## src/rtl/memshare_l1pa_sched.sv

```systemverilog
// memshare_l1pa_sched
//   Session scheduler in front of the RFMU / L1PA register file. It accepts one
//   request-flag set per session and serves the pending flags lowest index
//   first, one round per flag. Each round drives the pending vector to the
//   RFMU and waits out the feedback latency. It then forwards the fed-back
//   shift to the L1PA as a one-cycle strobe. A session ends on the
//   last-pattern indication (isGtr), on an emptied vector, or on the round
//   watchdog.
// Ports
//   sys_clk, rst        clock, asynchronous active-high reset
//   rqst_valid_i/flag_i new request set; accepted only while rqst_ready_o=1
//   rfmu_rqst_o         pending flags to the RFMU (0 outside a round)
//   rfmu_shift_i/isGtr_i RFMU feedback, sampled once per round
//   l1pa_shift_o/_valid_o registered shift command + one-cycle qualifier
//   busy_o, done_o, err_o session in progress / normal end / watchdog abort
module memshare_l1pa_sched #(
  parameter int RQST_BITWIDTH       = 5,
  parameter int L1PA_SHIFT_BITWIDTH = $clog2(RQST_BITWIDTH),
  parameter int FB_LATENCY          = 2,
  parameter int MAX_ROUNDS          = RQST_BITWIDTH
) (
  input  logic                           sys_clk,
  input  logic                           rst,
  input  logic                           rqst_valid_i,
  input  logic [RQST_BITWIDTH-1:0]       rqst_flag_i,
  output logic                           rqst_ready_o,
  output logic [RQST_BITWIDTH-1:0]       rfmu_rqst_o,
  input  logic [L1PA_SHIFT_BITWIDTH-1:0] rfmu_shift_i,
  input  logic                           rfmu_isGtr_i,
  output logic [L1PA_SHIFT_BITWIDTH-1:0] l1pa_shift_o,
  output logic                           l1pa_shift_valid_o,
  output logic                           busy_o,
  output logic                           done_o,
  output logic                           err_o
);

  localparam int WCNT_W  = $clog2(FB_LATENCY + 1);
  localparam int ROUND_W = $clog2(MAX_ROUNDS + 1);

  typedef enum logic [1:0] {S_IDLE, S_WAIT, S_DONE, S_ERR} state_t;

  state_t                           state_q, state_d;
  logic [RQST_BITWIDTH-1:0]         pending_q, pending_d;
  logic [WCNT_W-1:0]                wcnt_q, wcnt_d;
  logic [ROUND_W-1:0]               round_q, round_d;
  logic [L1PA_SHIFT_BITWIDTH-1:0]   shift_q, shift_d;
  logic                             svld_q, svld_d;
  logic                             done_q, done_d;
  logic                             err_q, err_d;

  logic [RQST_BITWIDTH-1:0]         pending_clr;
  logic [ROUND_W-1:0]               round_inc;
  logic                             sample;

  // x & (x-1) drops the lowest set bit: the flag just served.
  assign pending_clr = pending_q & (pending_q - RQST_BITWIDTH'(1));
  assign round_inc   = round_q + ROUND_W'(1);
  // Last cycle of the feedback wait; only here is the RFMU feedback valid.
  assign sample      = (wcnt_q == WCNT_W'(FB_LATENCY - 1));

  always_comb begin
    state_d   = state_q;
    pending_d = pending_q;
    wcnt_d    = wcnt_q;
    round_d   = round_q;
    shift_d   = shift_q;
    svld_d    = 1'b0;
    done_d    = 1'b0;
    err_d     = 1'b0;
    case (state_q)
      S_IDLE: begin
        if (rqst_valid_i) begin
          pending_d = rqst_flag_i;
          round_d   = '0;
          wcnt_d    = '0;
          // An empty set finishes without touching the RFMU.
          state_d   = (rqst_flag_i == '0) ? S_DONE : S_WAIT;
        end
      end
      S_WAIT: begin
        if (sample) begin
          shift_d   = rfmu_shift_i;
          svld_d    = 1'b1;
          pending_d = pending_clr;
          round_d   = round_inc;
          wcnt_d    = '0;
          // Normal completion wins over the watchdog on the final round.
          if (rfmu_isGtr_i || (pending_clr == '0)) state_d = S_DONE;
          else if (round_inc == ROUND_W'(MAX_ROUNDS)) state_d = S_ERR;
        end else begin
          wcnt_d = wcnt_q + WCNT_W'(1);
        end
      end
      S_DONE: begin
        done_d    = 1'b1;
        pending_d = '0;
        state_d   = S_IDLE;
      end
      S_ERR: begin
        err_d     = 1'b1;
        pending_d = '0;
        state_d   = S_IDLE;
      end
      default: state_d = S_IDLE;
    endcase
  end

  always_ff @(posedge sys_clk or posedge rst) begin
    if (rst) begin
      state_q   <= S_IDLE;
      pending_q <= '0;
      wcnt_q    <= '0;
      round_q   <= '0;
      shift_q   <= '0;
      svld_q    <= 1'b0;
      done_q    <= 1'b0;
      err_q     <= 1'b0;
    end else begin
      state_q   <= state_d;
      pending_q <= pending_d;
      wcnt_q    <= wcnt_d;
      round_q   <= round_d;
      shift_q   <= shift_d;
      svld_q    <= svld_d;
      done_q    <= done_d;
      err_q     <= err_d;
    end
  end

  assign rqst_ready_o       = (state_q == S_IDLE);
  assign busy_o             = (state_q != S_IDLE);
  assign rfmu_rqst_o        = (state_q == S_WAIT) ? pending_q : '0;
  assign l1pa_shift_o       = shift_q;
  assign l1pa_shift_valid_o = svld_q;
  assign done_o             = done_q;
  assign err_o              = err_q;

endmodule

```

## config.mk

```make
export PLATFORM = ihp-sg13g2
export DESIGN_NAME = memshare_l1pa_sched
export DESIGN_NICKNAME = d
export VERILOG_FILES = /design/src/rtl/memshare_l1pa_sched.sv
export SDC_FILE = /design/constraint.sdc
export NUM_CORES = 1
export LEC_CHECK = 0
export BUFFER_PORTS_ARGS = -buffer_cell sg13g2_buf_4
export CORE_AREA = 20 20 83 86
export CTS_CLUSTER_DIAMETER = 80
export DETAILED_ROUTE_END_ITERATION = 10
export DIE_AREA = 0 0 103 106
export PLACE_DENSITY_LB_ADDON = 0.1
export SYNTH_ARGS = -nofsm -noshare
export SYNTH_HDL_FRONTEND = slang
export SYNTH_SLANG_ARGS = --single-unit
```

## constraint.sdc

```tcl
create_clock -name sys_clk -period 1.1 [get_ports sys_clk]
set_input_delay 0.11 -clock sys_clk [delete_from_list [all_inputs] [get_ports sys_clk]]
set_output_delay 0.11 -clock sys_clk [all_outputs]
set_load 0.02 [all_outputs]
```

==> results.md, run 1 <==
- Hold path depth: 3
- Largest net degree at the start of global routing: 9
- HPWL Detailed: 2470 microns
- Metal3 wire length: 1480 microns
- Layout area overhead: 19.6%
- Ys Warns: 1
- Setup TNS: 0 ns
- Clock root buffer: buf_2
- Status: completed
- PostCTS Resize Cnt: 0
- Critical path startpoint category: flop
- ANT nets after route: 0
- GRT Total Usage: 4.38%
- RSZ-0062 raised after global routing: no
- Clk slew on worst S/H paths: 0.06 ns
- Worst Tran Pin Value: about 0.27 ns
- Netlist cell types: 24
- Final setup viols: 0
- Die Wd: ~100 microns
- Final hold vios: 0
- Post-Syn Area: around 1700 sq um
- Max Cap Violations: 0
- Max VDD drop: approximately 7 mV
- Worst hold path type: input port to flop
- Minimum clock period: 0.959 ns
- Gpl congestion: 0.504
- # Post-CTS Setup Buffers: 0
- Slew HR: 89.2%
- Crit path max fanout: 7
- Synthesized area per cell: 17.0 sq um
- CTS buffer count: 5
- Initial Util: 45.5%
- Reg2Reg Depth: 5
- Routed wl Metal4: approximately 49 microns
- Max-fanout violation count: 0
- Final Net Count: 144
- Leak pwr: 120 nW
- Maximum clock rate: ~1000 MHz
- H-tree Lvls: 2
- Critical Path End Type: output port
- First-pass DRT Iterations: 4
- Final Cycle Share: 87.1%
- Port bufs: 24
- Wire length on Metal2: 1650 microns
- Bufs on Longest Clock Path: 2
- # DRC: 0
- WL final: ~3200 microns
- Share of cells above drive strength 1: 25.0%
- TritonCTS clock tree: done
- Vias in the first global route: a little over 800
- Hold_buf cts: 0
- Overall Power: 2.66 mW
- Via/cell ratio: 5.93
- P per Cell Area: 1290 nW/um^2
- Total core area: between 3000 and 4000 sq um
- Syn_nets: between 100 and 150
- Ant. Diodes: 0
- Die area: between 10000 and 15000 sq um
- Utilization after layout: 54.5%
- Ports: 25
- CTS sink cnt: 18
- WS Path Type: flop to output port
- Worst Path Arrival: 0.85 ns
- CP Data Required Time: just under 1 ns
- Wire per inst: 24.1 microns
- Site Rows: 16
- Sequential fraction of the synthesis area: between 50% and 60%
- First-pass GRT wire length: 5050 microns
- Latest clock arrival within the worst-skew pair: 0.19 ns
- Initial antenna violation count: 0
- Post-synthesis instance total: 101
- Clock Skew: 0.00902 ns
- Initial DRC Count: 44
- GRT overflow: 0
- Vias post-DR: 783
- Num tapcells: 0
- Yosys reg bits: 18
- Die Span Y: 106 microns
- Max Slew Vio Count: 0
## critical path, cell delays in order, from the launching register on
cell and delay, ns:
dfrbpq_2 0.23, nor2b_2 0.19, and2_1 0.14, buf_4 0.10
## cells in the mapped netlist
cell | n | area, sq um
dfrbpq_1 | 18 | 882
o21ai_1 | 10 | 90.7
and2_1 | 9 | 81.6
a21oi_1 | 8 | 72.6
inv_1 | 8 | 43.5
nor2_1 | 8 | 58.1
nand2_1 | 7 | 50.8
nand3_1 | 5 | 45.4
nor4_1 | 4 | 43.5
mux2_1 | 3 | 54.4
nand2b_1 | 3 | 27.2
nor2b_1 | 3 | 27.2
a21o_1 | 2 | 25.4
a22oi_1 | 2 | 21.7
buf_4 | 2 | 29.0
buf_16 | 1 | 45.4
buf_8 | 1 | 23.6
nand2b_2 | 1 | 14.5
nand3b_1 | 1 | 12.7
nand4_1 | 1 | 10.9
nor2b_2 | 1 | 12.7
nor3_1 | 1 | 9.07
nor4_2 | 1 | 21.8
xor2_1 | 1 | 14.5
## placed cells by master, fill, tap and decap left out, types with 3 or more instances in the layout
master    Yosys  final
a21oi_1       8      8
and2_1        9      9
buf_1         0      4
buf_2         0      5
buf_4         2     24
dfrbpq_1     18     17
inv_1         8     10
mux2_1        3      3
nand2_1       7      7
nand2b_1      3      3
nand3_1       5      5
nor2_1        8      8
nor2b_1       3      3
nor4_1        4      4
o21ai_1      10     10
## state kept, by name, summed over array words and instances (netlist names)
name and count:
wcnt_q 2, l1pa_shift_valid_o 1, l1pa_shift_o 3, round_q 3
err_o 1, pending_q 5, state_q 2, done_o 1
## cells by family after synthesis
kind of cell / synth area share [%]
xor+xnor: 0.845
simple gates: 24.2
buf+inv: 8.24
compound gates: 12.2
flops: 51.3
mux: 3.17
## cell type report
type                    instances  area (sq um)
multi-input cells              71           695
inverters                       8          43.5
clock inverters                 2          10.9
repair buffers                 28           377
clock buffers                   5          45.4
fillers                       209          1720
flip-flops and latches         18           884
## report_power, final
group | internal [mW] | switching, mW | total [mW]
clock network | 0.0958 | 0.144 | 0.240
registers | 1.25 | 0.162 | 1.42
logic | 0.491 | 0.513 | 1.00
## metal layers
layer / GRT usage, % / part of all wire, %
Metal2: 10.9 / 52
Metal5: 0 / 0
Metal3: 7.21 / 46
Metal4: 0 / 1.5
## worst paths after layout
kind                                start         endpoint  slack, ns
max                            state_q[0]   rfmu_rqst_o[4]       0.14
min                        rqst_flag_i[1]     pending_q[1]       0.09
max reg2reg                    state_q[0]       state_q[0]       0.15
min reg2reg                    state_q[0]           done_o       0.31
max in group asynchronous             rst        wcnt_q[1]       0.58
min in group asynchronous             rst  l1pa_shift_o[1]       0.22
## stage by stage
step | worst slack, ns | cells | cell area (sq um) | hold slack, ns
after detailed placement | 0.142 | 125 | 2000 | 0.292
final | 0.141 | 132 | 2060 | 0.0871
after floorplan | 0.243 | 101 | 1720 | 0.182
after global routing | 0.0437 | 132 | 2060 | 0.0600
after CTS | 0.0791 | 132 | 2050 | 0.0784
after global placement | 0.166 | 125 | 2000 | 0.288
Note: power is estimated with default switching activity, not from simulation.
==> run 2, diff against run 1 <==
BUFFER_PORTS_ARGS = not set   (was -buffer_cell sg13g2_buf_4)
DONT_BUFFER_PORTS = 1   (was not set)
RECOVER_POWER = 25   (was not set)
==> results.md, run 2 (synthesis results as in run 1) <==
- Via/cell ratio: 6.27 (+5.6%)
- Buf+Inv Stages, Crit Path: 1 (unchanged)
- Most flops, register: pending_q
- CP top delay family: simple AND/OR/NAND/NOR gates
- CTS buffer count: 5 (unchanged)
- Slew HR: 90.1% (+0.84 points)
- Utilization after layout: 46.9% (-7.5 points)
- First-pass GRT wire length: 4740 microns (-6.0%)
- Placed instance count: 103 (-18%)
- Initial Util: 45.5% (unchanged)
- Critical path startpoint category: flop
- GRT Total Usage: 4.23% (-0.15 points)
- Status: completed
- Port bufs: 0 (-100%)
- Final Cycle Share: 90.4% (+3.3 points)
- Minimum clock period: 0.995 ns (+0.0363 ns)
- Max Slew Vio Count: 0 (unchanged)
- Leak pwr: 130 nW (+8.3%)
- Bufs on Longest Clock Path: 2 (unchanged)
- Slowest Stage Delay on Critical Path: 0.24 ns (about the same)
- Die Span Y: 106 microns (unchanged)
- Largest net degree at the start of global routing: 9 (unchanged)
- Layout area overhead: 3.06%
- Site Rows: 16 (unchanged)
- Clock Skew: 0.00843 ns (-0.000593 ns)
- Ant. Diodes: 0 (unchanged)
- TritonCTS clock tree: done
- Commonest non-fill, non-tap cells in the layout: dfrbpq_1 (18), inv_1 (10), o21ai_1 (10)
- Max reg flops: 5 (unchanged)
- RSZ-0062 raised after global routing: no
- Gpl congestion: 0.511 (+1.5%)
- WL final: 3040 microns (-4.3%)
- Ports: 25 (unchanged)
- Final hold vios: 0 (unchanged)
- Crit path max fanout: 7 (unchanged)
- Worst hold path type: input port to flop
- # Post-CTS Setup Buffers: 0 (unchanged)
- Final setup viols: 0 (unchanged)
- Setup TNS: 0 ns (unchanged)
- Die Wd: 103 microns (unchanged)
- GRT overflow: 0 (unchanged)
- Share of cells above drive strength 1: 7.96% (-17 points)
- Clk slew on worst S/H paths: 0.06 ns (about the same)
- # DRC: 0 (unchanged)
- Total core area: 3770 sq um (unchanged)
- Max Cap Violations: 0 (unchanged)
- Worst Path Arrival: 0.88 ns (+0.03 ns)
- Wire per inst: 26.9 microns (+12%)
- Final Instance Count excl. Fillers: 113 (-14%)
- Initial antenna violation count: 0 (unchanged)
- Initial DRC Count: 47 (+6.8%)
- First-pass DRT Iterations: 4 (unchanged)
- Maximum clock rate: 1010 MHz (-3.7%)
- Latest clock arrival within the worst-skew pair: 0.19 ns (about the same)
- CP Data Required Time: 0.99 ns (about the same)
- Max VDD drop: 4.47 mV (-36%)
- Worst Tran Pin Value: 0.249 ns (-0.0211 ns)
- Num tapcells: 0 (unchanged)
- Overall Power: 2.46 mW (-7.6%)
- Vias in the first global route: 724 (-10%)
- Slowest cell on crit path: dfrbpq_1
- WS Path Type: flop to output port
- Reg-to-reg setup timing slack: 0.12 ns (-0.03 ns)
- Most common cell after layout, fill and taps aside: dfrbpq_1
- P per Cell Area: 1390 nW/um^2 (+7.2%)
- Final Net Count: 125 (-13%)
- HPWL Detailed: 2400 microns (-2.9%)
- Critical Path End Type: output port
- Vias post-DR: 708 (-9.6%)
- CTS sink cnt: 18 (unchanged)
- ANT nets after route: 0 (unchanged)
- H-tree Lvls: 2 (unchanged)
- Worst-path cell chain: nor2b_2 -> and2_1 -> buf_1
- Max-fanout violation count: 0 (unchanged)
- Die area: 10900 sq um (unchanged)
- Clock root buffer: buf_2
==> run 2: changes by cell type in the layout (fill, tap and decap cells not counted) <==
| cell | change |
|---|---|
| buf_1 | +1 |
| buf_4 | -24 |
| dlygate4sd3_1 | +3 |
| dfrbpq_2 | -1 |
| dfrbpq_1 | +1 |
| buf_2 | +1 |
==> run 2: area by class of cell <==
class | instances | area, sq um
fillers | 231 | 2000
repair buffers | 9 | 94.3
clock inverters | 2 | 10.9
flip-flops and latches | 18 | 882
inverters | 8 | 43.5
clock buffers | 5 | 45.4
multi-input cells | 71 | 695
==> run 2: worst paths after layout <==
kind,startpoint,endpoint,cells after the start
max in group asynchronous,rst,pending_q[0],2
worst min-delay path,rqst_flag_i[1],pending_q[1],2
worst max register to register,state_q[0],state_q[0],5
min in group asynchronous,rst,l1pa_shift_o[0],1
worst max-delay path,state_q[0],rfmu_rqst_o[4],3
worst min register to register,wcnt_q[1],wcnt_q[1],2
==> run 2: worst register-to-register path: stages (launching register included) <==
cell      delay (ns)
dfrbpq_1        0.24
buf_2           0.14
nand2b_1        0.10
and2_1          0.17
a22oi_1         0.10
a22oi_1         0.10
==> run 2: per-layer routing <==
metal | wire, microns | track usage (%) | vias up
Metal5 | 0 | 0 | -
Metal2 | 1580 | 10.6 | 323
Metal3 | 1430 | 6.85 | 6
Metal1 | - | - | 379
Metal4 | 32 | 0 | 0
==> run 2: stage by stage <==
stage               hold WS, ns  cell area (sq um)  setup slack [ns]
floorplan                 0.182               1720             0.243
CTS                      0.0122               1740            0.0852
global route            0.00117               1770            0.0454
detailed placement        0.200               1660             0.105
finish                   0.0245               1770             0.105
global placement          0.199               1660             0.134
==> run 2: what timing repair did <==
item	in CTS	in global routing
hold endpoints to repair	1	2
setup endpoints to repair	0	1
gates resized for setup	0	1
hold buffers	1	2
==> run 2: report_power, final <==
| group | internal, mW | switching (mW) |
|---|---|---|
| sequential | 1.25 | 0.216 |
| combinational | 0.324 | 0.421 |
| clock | 0.0958 | 0.147 |
| total | 1.67 | 0.785 |
==> run 3, diff against run 2 <==
clock period = 1.3 ns   (was 1.1 ns; I/O delays follow)
==> results.md, run 3 (synthesis results as in run 1) <==
- Worst Tran Pin Value: 0.241 ns (-0.00795 ns)
- Final Cycle Share: 77.1%
- Worst Setup SP: state_q[0]
- Bufs on Longest Clock Path: 2 (unchanged)
- Crit path max fanout: 7 (unchanged)
- RR Startpoint: state_q[0]
- Max reg flops: 5 (unchanged)
- Max-fanout violation count: 0 (unchanged)
- Critical path startpoint category: flop
- Num tapcells: 0 (unchanged)
- Hold path depth: 1 (-1)
- # DRC: 0 (unchanged)
- CP top delay family: flip-flops
- Worst hold path type: input port to flop
- Cell Int Power: 1.40 mW (-16%)
- Most flops, register: pending_q
- Max VDD drop: 4.62 mV (+3.3%)
- WL final: 2930 microns (-3.6%)
- Cell mode on critical path: a22oi_1
- Maximum clock rate: 998 MHz
- Minimum clock period: 1.00 ns
- Reg area: 882 sq um (unchanged)
- Site Rows: 16 (unchanged)
- Latest clock arrival within the worst-skew pair: 0.19 ns (about the same)
- Gpl congestion: 0.517 (+1.1%)
- Ports: 25 (unchanged)
- Slowest Stage Delay on Critical Path: 0.26 ns (+0.02 ns)
- Die area: 10900 sq um (unchanged)
- Share of cells above drive strength 1: 7.34% (-0.63 points)
- Reg2Reg Depth: 5 (unchanged)
- Worst Path Arrival: 1.07 ns (+0.19 ns)
- Hold wc startpoint: rqst_valid_i
- Critical Path End Type: flop
- Layout area overhead: -0.317%
- CTS sink cnt: 18 (unchanged)
- Total core area: 3770 sq um (unchanged)
- Vias in the first global route: 707 (-2.3%)
- RR Endpoint: state_q[0]
- Clock root buffer: buf_2
- # Post-CTS Setup Buffers: 0 (unchanged)
- Worst-path cell chain: buf_1 -> nand2b_1 -> and2_1 -> a22oi_1 -> a22oi_1
- Die Wd: 103 microns (unchanged)
- H-tree Lvls: 2 (unchanged)
- TritonCTS clock tree: done
- RSZ-0062 raised after global routing: no
- Final Net Count: 121 (-3.2%)
- Slew HR: 90.4% (+0.32 points)
- Hold EP: round_q[2]
- Leak pwr: 135 nW (+3.5%)
- Hold_buf cts: 0 (-1)
- Clock Skew: 0.0112 ns (+0.00274 ns)
- Switching Share: 31.7% (-0.26 points)
- Post-route cell area: 1710 sq um (-3.3%)
- Reg-to-reg setup timing slack: 0.30 ns (+0.18 ns)
- WS Path Type: flop to flop
- Most common cell after layout, fill and taps aside: dfrbpq_1
- Port bufs: 0 (unchanged)
- CTS buffer count: 5 (unchanged)
- Slowest cell on crit path: dfrbpq_1
- Via/cell ratio: 6.39 (+1.9%)
- First-pass GRT wire length: 4710 microns (-0.76%)
- Clock share of power: 9.7% (-0.2 points)
- PostCTS Resize Cnt: 0 (unchanged)
- GRT Total Usage: 4.14% (-0.087 points)
- Final setup viols: 0 (unchanged)
- Setup TNS: 0 ns (unchanged)
- P per Cell Area: 1200 nW/um^2 (-14%)
- Comb pwr share: 29.7% (-0.7 points)
- Max Cap Violations: 0 (unchanged)
- Status: completed
- Commonest non-fill, non-tap cells in the layout: dfrbpq_1 (18), inv_1 (10), o21ai_1 (10)
- Multi-input gate area: 695 sq um (unchanged)
- Ant. Diodes: 0 (unchanged)
- Vias post-DR: 696 (-1.7%)
- Initial DRC Count: 33 (-30%)
- GRT overflow: 0 (unchanged)
- Buf+Inv Stages, Crit Path: 1 (unchanged)
- Placement Cell Area: 1660 sq um (-0.44%)
- First-pass DRT Iterations: 4 (unchanged)
- Max Slew Vio Count: 0 (unchanged)
- Filler cell count: 229 (-0.87%)
- CP Data Required Time: 1.37 ns (+0.38 ns)
- Reg power frac: 60.6% (+0.8 points)
- Largest net degree at the start of global routing: 9 (unchanged)
- Sw Pwr: 651 uW (-17%)
- Wire per inst: 26.9 microns (about the same)
- Initial antenna violation count: 0 (unchanged)
- Final hold vios: 0 (unchanged)
- ANT nets after route: 0 (unchanged)
- HPWL Detailed: 2370 microns (-1.5%)
- Die Span Y: 106 microns (unchanged)
- Initial Util: 45.5% (unchanged)
- Clk slew on worst S/H paths: 0.06 ns (about the same)
[run 3: metal layers]
layer / vias to the layer above / track usage (%) / routed length, microns
Metal1: 371 / - / -
Metal2: 321 / 9.98 / 1510
Metal3: 4 / 7.01 / 1400
Metal4: 0 / 0 / 22
Metal5: - / 0 / 0
[run 3: area by class of cell]
type | count | share of cell area [%]
clock buffers | 5 | 2.65
clock inverters | 2 | 0.636
repair buffers | 5 | 2.12
flip-flops and latches | 18 | 51.5
inverters | 8 | 2.54
multi-input cells | 71 | 40.6
[run 3: worst max path at each step]
| stage | endpoint | slack, ns | cells after the start |
|---|---|---|---|
| 2_1_floorplan | state_q[0] | 0.44 | 4 |
| 4_1_cts | rfmu_rqst_o[4] | 0.30 | 2 |
| 5_1_grt | busy_o | 0.22 | 2 |
| 3_5_place_dp | state_q[0] | 0.33 | 5 |
| 3_3_place_gp | l1pa_shift_o[2] | 0.35 | 3 |
| 6_report | state_q[0] | 0.30 | 5 |
[run 3: per-stage QoR]
step                power [mW]  worst slack, ns  std cells  utilization [%]  hold slack [ns]
floorplan                 1.82            0.443        101                -            0.202
global route              2.20            0.222        109             45.4          0.00766
finish                    2.05            0.298        109             45.4           0.0203
CTS                       2.08            0.296        109             45.4           0.0149
detailed placement        1.88            0.334        102             43.9            0.220
global placement          1.88            0.355        102             43.9            0.225
[run 3: power by group through the flow]
stage	clock (mW)	sequential (mW)	combinational (mW)
floorplan	0	1.22	0.601
global placement	0	1.26	0.614
detailed placement	0	1.26	0.616
CTS	0.208	1.25	0.619
global route	0.231	1.27	0.690
finish	0.199	1.25	0.610
